--- config.mk ---
export PLATFORM = asap7
export DESIGN_NAME = pc_bpred
export DESIGN_NICKNAME = d
export VERILOG_FILES = /design/src/rtl/pc_bpred.sv
export SDC_FILE = /design/constraint.sdc
export NUM_CORES = 2
export LEC_CHECK = 0
export BUFFER_PORTS_ARGS = -buffer_cell BUFx2_ASAP7_75t_R
export CAP_MARGIN = 20
export CORE_UTILIZATION = 55
export CORNER = BC
export DETAILED_ROUTE_END_ITERATION = 8
export PLACE_DENSITY = 0.84
export REMOVE_ABC_BUFFERS = 1
export SYNTH_ARGS = -nofsm -noshare
export SYNTH_HDL_FRONTEND = slang
export SYNTH_SLANG_ARGS = --single-unit
--- constraint.sdc ---
# times in ps, capacitances in fF
create_clock -name clk_in -period 4280 [get_ports clk_in]
set_input_delay 856 -clock clk_in [delete_from_list [all_inputs] [get_ports clk_in]]
set_output_delay 856 -clock clk_in [all_outputs]
set_load 1 [all_outputs]
--- src/rtl/pc_bpred.sv ---
// pc_bpred -- fetch PC generator with a direct-mapped BTB and 2-bit
// saturating direction counters.
//
// Ports:
//   clk_in            rising-edge clock
//   rst_in            asynchronous active-high reset
//   rdy_in            global ready; low freezes PC and BTB
//   stall_in          stall vector; only bit 0 (PC stage) is used
//   ex_valid          EX resolved a branch/jump (trains the BTB)
//   ex_pc/ex_taken/ex_target   resolved branch info
//   ex_mispredict     redirect fetch to ex_redirect_addr (beats stall)
//   pc_out            registered fetch PC
//   pred_taken_out    BTB prediction for pc_out (combinational)
//   pred_target_out   predicted next PC for pc_out (combinational)
//
// Optional feature macro: BPRED_STATS_EN adds stat_branch_cnt and
// stat_mispred_cnt (saturating 32-bit event counters).
module pc_bpred #(
  parameter int                    ADDR_WIDTH    = 32,
  parameter int                    BTB_INDEX_LEN = 4,
  parameter int                    STALL_WIDTH   = 6,
  parameter logic [ADDR_WIDTH-1:0] RESET_PC      = '0
) (
  input  logic                   clk_in,
  input  logic                   rst_in,
  input  logic                   rdy_in,
  input  logic [STALL_WIDTH-1:0] stall_in,
  input  logic                   ex_valid,
  input  logic [ADDR_WIDTH-1:0]  ex_pc,
  input  logic                   ex_taken,
  input  logic [ADDR_WIDTH-1:0]  ex_target,
  input  logic                   ex_mispredict,
  input  logic [ADDR_WIDTH-1:0]  ex_redirect_addr,
  output logic [ADDR_WIDTH-1:0]  pc_out,
  output logic                   pred_taken_out,
  output logic [ADDR_WIDTH-1:0]  pred_target_out
`ifdef BPRED_STATS_EN
  ,
  output logic [31:0]            stat_branch_cnt,
  output logic [31:0]            stat_mispred_cnt
`endif
);

  localparam int NENT  = 1 << BTB_INDEX_LEN;
  localparam int TAG_W = ADDR_WIDTH - BTB_INDEX_LEN - 2;

  logic [ADDR_WIDTH-1:0]            r_pc;
  logic [NENT-1:0]                  r_valid;
  logic [NENT-1:0][TAG_W-1:0]       r_tag;
  logic [NENT-1:0][ADDR_WIDTH-1:0]  r_target;
  logic [NENT-1:0][1:0]             r_ctr;

  logic [BTB_INDEX_LEN-1:0] w_idx, w_ex_idx;
  logic [TAG_W-1:0]         w_tag, w_ex_tag;
  logic                     w_hit, w_ex_hit;
  logic [ADDR_WIDTH-1:0]    w_pc_next;

  // Instruction-alignment bits of ex_pc and the upper stall bits are
  // intentionally ignored.
  logic w_unused;
  assign w_unused = &{1'b0, stall_in, ex_pc[1:0]};

  // Lookup on the current fetch PC; reads pre-write contents.
  assign w_idx           = r_pc[BTB_INDEX_LEN+1:2];
  assign w_tag           = r_pc[ADDR_WIDTH-1:BTB_INDEX_LEN+2];
  assign w_hit           = r_valid[w_idx] && (r_tag[w_idx] == w_tag);
  assign pred_taken_out  = w_hit && r_ctr[w_idx][1];
  assign pred_target_out = pred_taken_out ? r_target[w_idx]
                                          : r_pc + ADDR_WIDTH'(4);
  assign pc_out          = r_pc;

  // Training-side lookup on the resolved branch PC.
  assign w_ex_idx = ex_pc[BTB_INDEX_LEN+1:2];
  assign w_ex_tag = ex_pc[ADDR_WIDTH-1:BTB_INDEX_LEN+2];
  assign w_ex_hit = r_valid[w_ex_idx] && (r_tag[w_ex_idx] == w_ex_tag);

  // Redirect wins over the PC-stage stall.
  always_comb begin
    w_pc_next = r_pc;
    if (ex_mispredict)  w_pc_next = ex_redirect_addr;
    else if (!stall_in[0]) w_pc_next = pred_target_out;
  end

  always_ff @(posedge clk_in or posedge rst_in) begin
    if (rst_in)      r_pc <= RESET_PC;
    else if (rdy_in) r_pc <= w_pc_next;
  end

  // BTB: counters reset to weakly-not-taken so a fresh allocation (10)
  // predicts taken while a single not-taken drops it back.
  always_ff @(posedge clk_in or posedge rst_in) begin
    if (rst_in) begin
      for (int i = 0; i < NENT; i++) begin
        r_valid[i]  <= 1'b0;
        r_tag[i]    <= '0;
        r_target[i] <= '0;
        r_ctr[i]    <= 2'b01;
      end
    end else if (rdy_in && ex_valid) begin
      if (w_ex_hit) begin
        if (ex_taken) begin
          r_target[w_ex_idx] <= ex_target;
          if (r_ctr[w_ex_idx] != 2'b11) r_ctr[w_ex_idx] <= r_ctr[w_ex_idx] + 2'd1;
        end else if (r_ctr[w_ex_idx] != 2'b00) begin
          r_ctr[w_ex_idx] <= r_ctr[w_ex_idx] - 2'd1;
        end
      end else if (ex_taken) begin
        r_valid[w_ex_idx]  <= 1'b1;
        r_tag[w_ex_idx]    <= w_ex_tag;
        r_target[w_ex_idx] <= ex_target;
        r_ctr[w_ex_idx]    <= 2'b10;
      end
    end
  end

`ifdef BPRED_STATS_EN
  always_ff @(posedge clk_in or posedge rst_in) begin
    if (rst_in) begin
      stat_branch_cnt  <= '0;
      stat_mispred_cnt <= '0;
    end else if (rdy_in) begin
      if (ex_valid && stat_branch_cnt != 32'hFFFF_FFFF)
        stat_branch_cnt <= stat_branch_cnt + 32'd1;
      if (ex_mispredict && stat_mispred_cnt != 32'hFFFF_FFFF)
        stat_mispred_cnt <= stat_mispred_cnt + 32'd1;
    end
  end
`else
  // Statistics counters not built.
`endif

endmodule

# [Word-level counts from Yosys, hierarchy flattened]
# Index checks and enable logic that the tools add are counted.
[word_totals] register_bits=1008 out_inout_bits=65 wordCells=112
[op_classes] n_addsub=3 order_cmp=3 eq_ne=5 muxes=34 bitwise=5 n_reduce_logical=12
[ops] operator="$bwmux W512" n=1
[ops] operator="$bwmux W416" n=1
[ops] operator="$mux W32" n=10
[ops] operator="$bmux W26 S4" n=2
[ops] operator="$bmux W32 S4" n=1
[ops] operator="$demux W32 S4" n=1
[ops] operator="$demux W26 S4" n=1
[ops] operator="$mux W26" n=3
[ops] operator="$bwmux W32" n=2
[ops] operator="$eq A26 B26 Y1" n=2
[ops] operator="$add A32 B3 Y32 const B" n=1
[ops] operator="$or A16 B16 Y16" n=2
[ops] operator="$and A16 B16 Y16" n=1
[ops] operator="$bmux W2 S4" n=2
[ops] operator="$not A16 Y16" n=1
[ops] operator="$lt A4 B5 Y1 const B" n=2
[ops] operator="$bmux W1 S4" n=2
[ops] operator="$demux W2 S4" n=1
[ops] operator="$mux W2" n=3
[ops] operator="$reduce_bool A2 Y1" n=3
[ops] operator="$logic_and A1 B1 Y1" n=5
[ops] operator="$demux W1 S4" n=1
[ops] operator="$ge A4 B1 Y1 const B" n=1
[ops] operator="$reduce_and A2 Y1" n=2
[ops] operator="other kinds (9)" n=11

# [Depth between registers and ports, before layout]
[logic_depth] ltp_word=8 mapped_depth=17

# [Worst setup path after synthesis]
# Ideal clock, no wire load.
[synth_timing] kind="reg2out" startpoint="register r_pc[2] (netlist: pc_out[2])" endpoint="output pred_target_out[31]" arrival_time_ps=387.4 t_required_ps=3424.0 path_slack_ps=3036.6 stages_incl_launch_ff=12 n_path_buf=1 cell_sequence="DFFASRHQNx1 > BUFx2 > OR5x1 > OR5x1 > OR5x1 > OR3x1 > OR3x1 > OR5x1 > OR5x1 > XNOR2x1 > AND2x2 > OR2x2"
[synth_between] elab_chain_cells=6 elab_cells_between_ends=13 cone_classes="1 x add/sub; 1 x eq/ne; 9 x mux; 2 x reduce/logical"
[synth_rtl] item="from (decl)" line_no="47" rtl="logic [ADDR_WIDTH-1:0] r_pc;"
[synth_rtl] item="from (signal assigned)" line_no="86" rtl="else if (rdy_in) r_pc <= w_pc_next;"
[synth_rtl] item="$bmux W26 S4" line_no="66" rtl="assign w_hit = r_valid[w_idx] && (r_tag[w_idx] == w_tag);"
[synth_rtl] item="$mux W26 (implied by the code)" line_no="66"
[synth_rtl] item="$eq A26 B26 Y1" line_no="66"
[synth_rtl] item="$logic_and A1 B1 Y1" line_no="66"
[synth_rtl] item="$logic_and A1 B1 Y1" line_no="67" rtl="assign pred_taken_out = w_hit && r_ctr[w_idx][1];"
[synth_rtl] item="$mux W32 *" line_no="68" rtl="assign pred_target_out = pred_taken_out ? r_target[w_idx]"
[synth_rtl] item="to (decl)" line_no="36" rtl="output logic [ADDR_WIDTH-1:0] pred_target_out"
# Every way passes the cells marked *; elsewhere a longest branch is shown, timed or not. The select of a mux whose other input is x is not followed.

# [Final worst setup path]
[layout_timing] startpoint="register r_pc[2] (netlist: pc_out[2])" endpoint="output pred_target_out[22]"
# Same word-level chain as after synthesis.

==> impl_results.html <==
<table>
<tr><th>Metric</th><th>Value</th></tr>
<tr><th colspan="2">Setup path</th></tr>
<tr><td>Required time at the worst-slack endpoint</td><td>3424 ps</td></tr>
<tr><td>Critical setup path kind</td><td>flop to output pin</td></tr>
<tr><td>Critical Path AT</td><td>1014 ps</td></tr>
<tr><td>Path depth of the worst reg2reg path</td><td>14</td></tr>
<tr><td>Worst reg2reg setup slack</td><td>3348 ps</td></tr>
<tr><td>Destination of the worst register-to-register timing path</td><td>pc_out[22]</td></tr>
<tr><td>Type of element capturing the critical path</td><td>output pin</td></tr>
<tr><td>Maximum fanout count along the critical path</td><td>119</td></tr>
<tr><td>Reg-to-reg startpoint</td><td>pc_out[2]</td></tr>
<tr><td>Critical path startpoint category</td><td>flop</td></tr>
<tr><th colspan="2">Status</th></tr>
<tr><td>Violations in the final reports</td><td>max-slew violations</td></tr>
<tr><td>Run status</td><td>finished with violations</td></tr>
<tr><th colspan="2">Run</th></tr>
<tr><td># Max-Cap Violations</td><td>0</td></tr>
<tr><th colspan="2">Global route</th></tr>
<tr><td>Largest net degree at the start of global routing</td><td>125</td></tr>
<tr><td>Via count of the first global-routing pass</td><td>63300</td></tr>
<tr><td>Sum of overflow across all layers after global routing</td><td>0</td></tr>
<tr><td>Wire length of the first global-routing pass</td><td>38800 µm</td></tr>
<tr><td>Global router's overall resource usage</td><td>16.9%</td></tr>
<tr><th colspan="2">Drt</th></tr>
<tr><td>Total wire length</td><td>27100 µm</td></tr>
<tr><td>Via count</td><td>73400</td></tr>
<tr><td>Antenna Violating Nets Remaining</td><td>0</td></tr>
<tr><td>Total iterations of the first detailed-routing run</td><td>5</td></tr>
<tr><td>Starting DRC count in detailed routing</td><td>2359</td></tr>
<tr><td>Routed length per placed instance</td><td>3.37 µm</td></tr>
<tr><td>Detailed-route DRC error count</td><td>0</td></tr>
<tr><td>Vias per inst</td><td>9.10</td></tr>
<tr><th colspan="2">Clock tree</th></tr>
<tr><td>Number of buffers added by the clock tree synthesis step</td><td>51</td></tr>
<tr><td>Root cell of the clock tree</td><td>BUFx8_ASAP7_75t_R</td></tr>
<tr><td>TritonCTS clock tree</td><td>done</td></tr>
<tr><td>Clock slew at the register clock pins of the worst setup and hold paths</td><td>15 ps</td></tr>
<tr><td>Hold buffers post-CTS</td><td>0</td></tr>
<tr><td>Count of buffers added by post-CTS timing repair for setup</td><td>0</td></tr>
<tr><td>Clock tree buffer depth</td><td>3</td></tr>
<tr><td>Clock H-tree levels</td><td>2</td></tr>
<tr><td>Clock network latency to the later pin of the worst-skew pair</td><td>89 ps</td></tr>
<tr><td># clock sinks</td><td>1008</td></tr>
<tr><td>CTS resizes</td><td>0</td></tr>
<tr><th colspan="2">Placement</th></tr>
<tr><td>Total half-perimeter wirelength after legalization and detailed placement</td><td>15800 µm</td></tr>
<tr><td>Pre-CTS setup slack</td><td>2638 ps</td></tr>
<tr><td>Number of buffer cells added on primary ports</td><td>165</td></tr>
<tr><td>Final weighted congestion in routability-driven placement</td><td>0.617</td></tr>
<tr><th colspan="2">Finish</th></tr>
<tr><td>Highest-count cells in the layout ignoring fill and taps</td><td>DFFASRHQNx1_ASAP7_75t_R, TIEHIx1_ASAP7_75t_R, OA21x2_ASAP7_75t_R</td></tr>
<tr><td>Share of post-route cells with drive strength above 1</td><td>29.3%</td></tr>
<tr><td>Count of inserted antenna diode cells</td><td>0</td></tr>
<tr><td>Area added between synthesis and finish</td><td>5.67%</td></tr>
<tr><td>Nets</td><td>7748</td></tr>
<tr><th colspan="2">STA</th></tr>
<tr><td>Worst hold slack across all endpoints</td><td>39.3 ps</td></tr>
<tr><td>Final-report max-slew violation count</td><td>193</td></tr>
<tr><td>Unrepaired setup endpoints after global routing</td><td>false</td></tr>
<tr><td>Final hold violation count</td><td>0</td></tr>
<tr><td>Final Cycle Share</td><td>43.7%</td></tr>
<tr><td>Slew HR</td><td>-19.9%</td></tr>
<tr><td>Maximum clock skew at final layout</td><td>12.1 ps</td></tr>
<tr><td>Setup violations, final</td><td>0</td></tr>
<tr><td>Slew at the pin with the worst max-slew slack</td><td>384 ps</td></tr>
<tr><td>Final Worst Setup Slack</td><td>2410 ps</td></tr>
<tr><td>Max Clock Freq</td><td>0.535 GHz</td></tr>
<tr><td>Post-layout minimum cycle time</td><td>1870 ps</td></tr>
<tr><th colspan="2">Floorplan</th></tr>
<tr><td>Die Outline Area</td><td>1850 µm²</td></tr>
<tr><td>Num rows</td><td>151</td></tr>
<tr><td>Die Span Y</td><td>43.0 µm</td></tr>
<tr><td>Number of top-level pins</td><td>173</td></tr>
<tr><td>Die extent in x</td><td>43.0 µm</td></tr>
<tr><td>Initial Util</td><td>55.4%</td></tr>
<tr><td>Core ar.</td><td>1670 µm²</td></tr>
<tr><th colspan="2">Yosys</th></tr>
<tr><td>Post-Synthesis Cell Area</td><td>926 µm²</td></tr>
<tr><td>Number of synthesized register bits</td><td>1008</td></tr>
<tr><td>Commonest register cell after synthesis</td><td>DFFASRHQNx1_ASAP7_75t_R</td></tr>
<tr><td>Synth cell types</td><td>42</td></tr>
<tr><td>Dominant combinational cell family by area after synthesis</td><td>compound AO/OA/AOI/OAI gates</td></tr>
<tr><td>Post-synthesis share of cell area spent on xor and xnor gates</td><td>0.625%</td></tr>
<tr><td>Synth Instances</td><td>6977</td></tr>
<tr><td>Complex-gate fraction of the synthesized area</td><td>30.3%</td></tr>
<tr><td>Post-synthesis share of cell area spent on and, or, nand and nor gates</td><td>19.4%</td></tr>
<tr><td>Share of synthesized area occupied by flip-flops and latches</td><td>41.3%</td></tr>
<tr><td>Yosys warning count</td><td>1</td></tr>
<tr><td>Mapped Avg Cell Area</td><td>0.133 µm²</td></tr>
<tr><td>Post-synthesis share of cell area spent on full adders, half adders and majority gates</td><td>0.0220%</td></tr>
<tr><td>Ys async rst share</td><td>100%</td></tr>
<tr><th colspan="2">Power</th></tr>
<tr><td>Power density over the cells</td><td>1170 nW/µm²</td></tr>
<tr><td>Largest vdd supply drop</td><td>0.590 mV</td></tr>
<tr><td>Leakage component of the power</td><td>520 nW</td></tr>
<tr><th colspan="2">Hold path</th></tr>
<tr><td>HP Class</td><td>flop to flop</td></tr>
<tr><td>Hold path startpoint</td><td>r_ctr[12]</td></tr>
<tr><td>Capture endpoint of the worst hold path</td><td>r_ctr[12]</td></tr>
<tr><td>Hold depth</td><td>1</td></tr>
</table>
==> worst max-delay path: stages, from the launching register on <==
cell and delay, ps:
DFFASRHQNx1_ASAP7_75t_R 86, BUFx6f_ASAP7_75t_R 42, BUFx6f_ASAP7_75t_R 62, OA211x2_ASAP7_75t_R 95, OA33x2_ASAP7_75t_R 30, OA211x2_ASAP7_75t_R 31, AO22x1_ASAP7_75t_R 21, AO221x1_ASAP7_75t_R 22
OR4x1_ASAP7_75t_R 29, OR3x1_ASAP7_75t_R 23, BUFx3_ASAP7_75t_R 31, INVx1_ASAP7_75t_R 88, BUFx3_ASAP7_75t_R 50, AND3x1_ASAP7_75t_R 39, OR2x2_ASAP7_75t_R 22, BUFx2_ASAP7_75t_R 13
==> cell type report <==
type	count	area, µm²
repair buffers	256	22.9
clock inverters	14	2.01
flip-flops and latches	1008	382
fillers	8066	692
multi-input cells	4638	466
well taps	378	11.0
clock buffers	80	20.6
inverters	676	29.7
tie cells	1008	44.1
==> cell usage after synthesis (17+ instances only) <==
cell type | instances | area, µm²
DFFASRHQNx1_ASAP7_75t_R | 1008 | 382
AO21x1_ASAP7_75t_R | 753 | 65.9
NAND3x1_ASAP7_75t_R | 36 | 5.77
AO31x2_ASAP7_75t_R | 17 | 3.97
OR3x1_ASAP7_75t_R | 287 | 25.1
AND2x2_ASAP7_75t_R | 123 | 10.8
AO22x1_ASAP7_75t_R | 21 | 2.76
OR2x2_ASAP7_75t_R | 83 | 7.26
XNOR2x2_ASAP7_75t_R | 34 | 5.45
BUFx3_ASAP7_75t_R | 38 | 3.32
AOI21x1_ASAP7_75t_R | 143 | 16.7
OR4x1_ASAP7_75t_R | 42 | 4.29
NOR2x1_ASAP7_75t_R | 111 | 9.71
OA21x2_ASAP7_75t_R | 941 | 96.0
INVx1_ASAP7_75t_R | 675 | 29.5
OAI21x1_ASAP7_75t_R | 49 | 5.72
OA211x2_ASAP7_75t_R | 596 | 69.5
NAND2x1_ASAP7_75t_R | 927 | 81.1
OR5x1_ASAP7_75t_R | 28 | 3.27
AND4x1_ASAP7_75t_R | 50 | 5.10
OA33x2_ASAP7_75t_R | 23 | 3.35
NOR3x1_ASAP7_75t_R | 23 | 3.69
BUFx2_ASAP7_75t_R | 608 | 44.3
OA31x2_ASAP7_75t_R | 34 | 7.44
AND3x1_ASAP7_75t_R | 236 | 20.6
==> worst max-delay path by stage <==
stage                     endpoint  cells after the start  slack, ps      start
2_1_floorplan  pred_target_out[10]                     11       -286  pc_out[2]
3_5_place_dp   pred_target_out[22]                     15       2638  pc_out[2]
6_report       pred_target_out[22]                     15       2410  pc_out[2]
4_1_cts        pred_target_out[22]                     15       2542  pc_out[2]
5_1_grt        pred_target_out[22]                     15       2444  pc_out[2]
3_3_place_gp   pred_target_out[22]                     15       2651  pc_out[2]
==> stage by stage <==
stage / area (µm²) / setup TNS, ps / total power, W / instances / utilization, %
CTS: 978 / 0 / 0.00113 / 8054 / 58.5
global placement: 954 / 0 / 0.000865 / 7958 / 57.1
floorplan: 922 / -9192 / 0.000954 / 7330 / -
detailed placement: 955 / 0 / 0.000871 / 7960 / 57.2
global route: 979 / 0 / 0.00117 / 8058 / 58.6
finish: 979 / 0 / 0.00115 / 8058 / 58.6
==> logic make-up (layout without fill, tap and decap cells) <==
| group | Yosys count | after routing |
|---|---|---|
| compound gates | 2635 | 2635 |
| simple gates | 1966 | 1966 |
| buf+inv | 1330 | 1026 |
| flops | 1008 | 1008 |
| xor+xnor | 36 | 36 |
| fa+ha+maj | 1 | 1 |
| other cells | 1 | 1008 |
==> where the power goes <==
part | leakage, nW | total (W) | internal (W) | switching (W)
clock network | 21.6 | 0.000270 | 0.000139 | 0.000131
registers | 120 | 0.000431 | 0.000385 | 0.0000453
logic | 379 | 0.000447 | 0.000230 | 0.000216
==> state kept, by name, indices dropped and copies added, names as in the netlist <==
| name | count |
|---|---|
| r_ctr | 32 |
| r_target | 512 |
| pc_out | 32 |
| r_tag | 416 |
| r_valid | 16 |
==> metal layers <==
layer | vias up | global-route usage (%) | routed length [µm] | share of wire (%)
M7 | - | 0 | 3 | 0.011
M5 | 52 | 5.01 | 1330 | 4.9
M3 | 8716 | 34.1 | 13000 | 48
M1 | 24300 | - | - | -
M4 | 881 | 7.17 | 5930 | 22
M6 | 4 | 0.00998 | 31 | 0.11
M2 | 39400 | 37.1 | 6860 | 25
No activity file was read; power rests on OpenSTA's default activity.
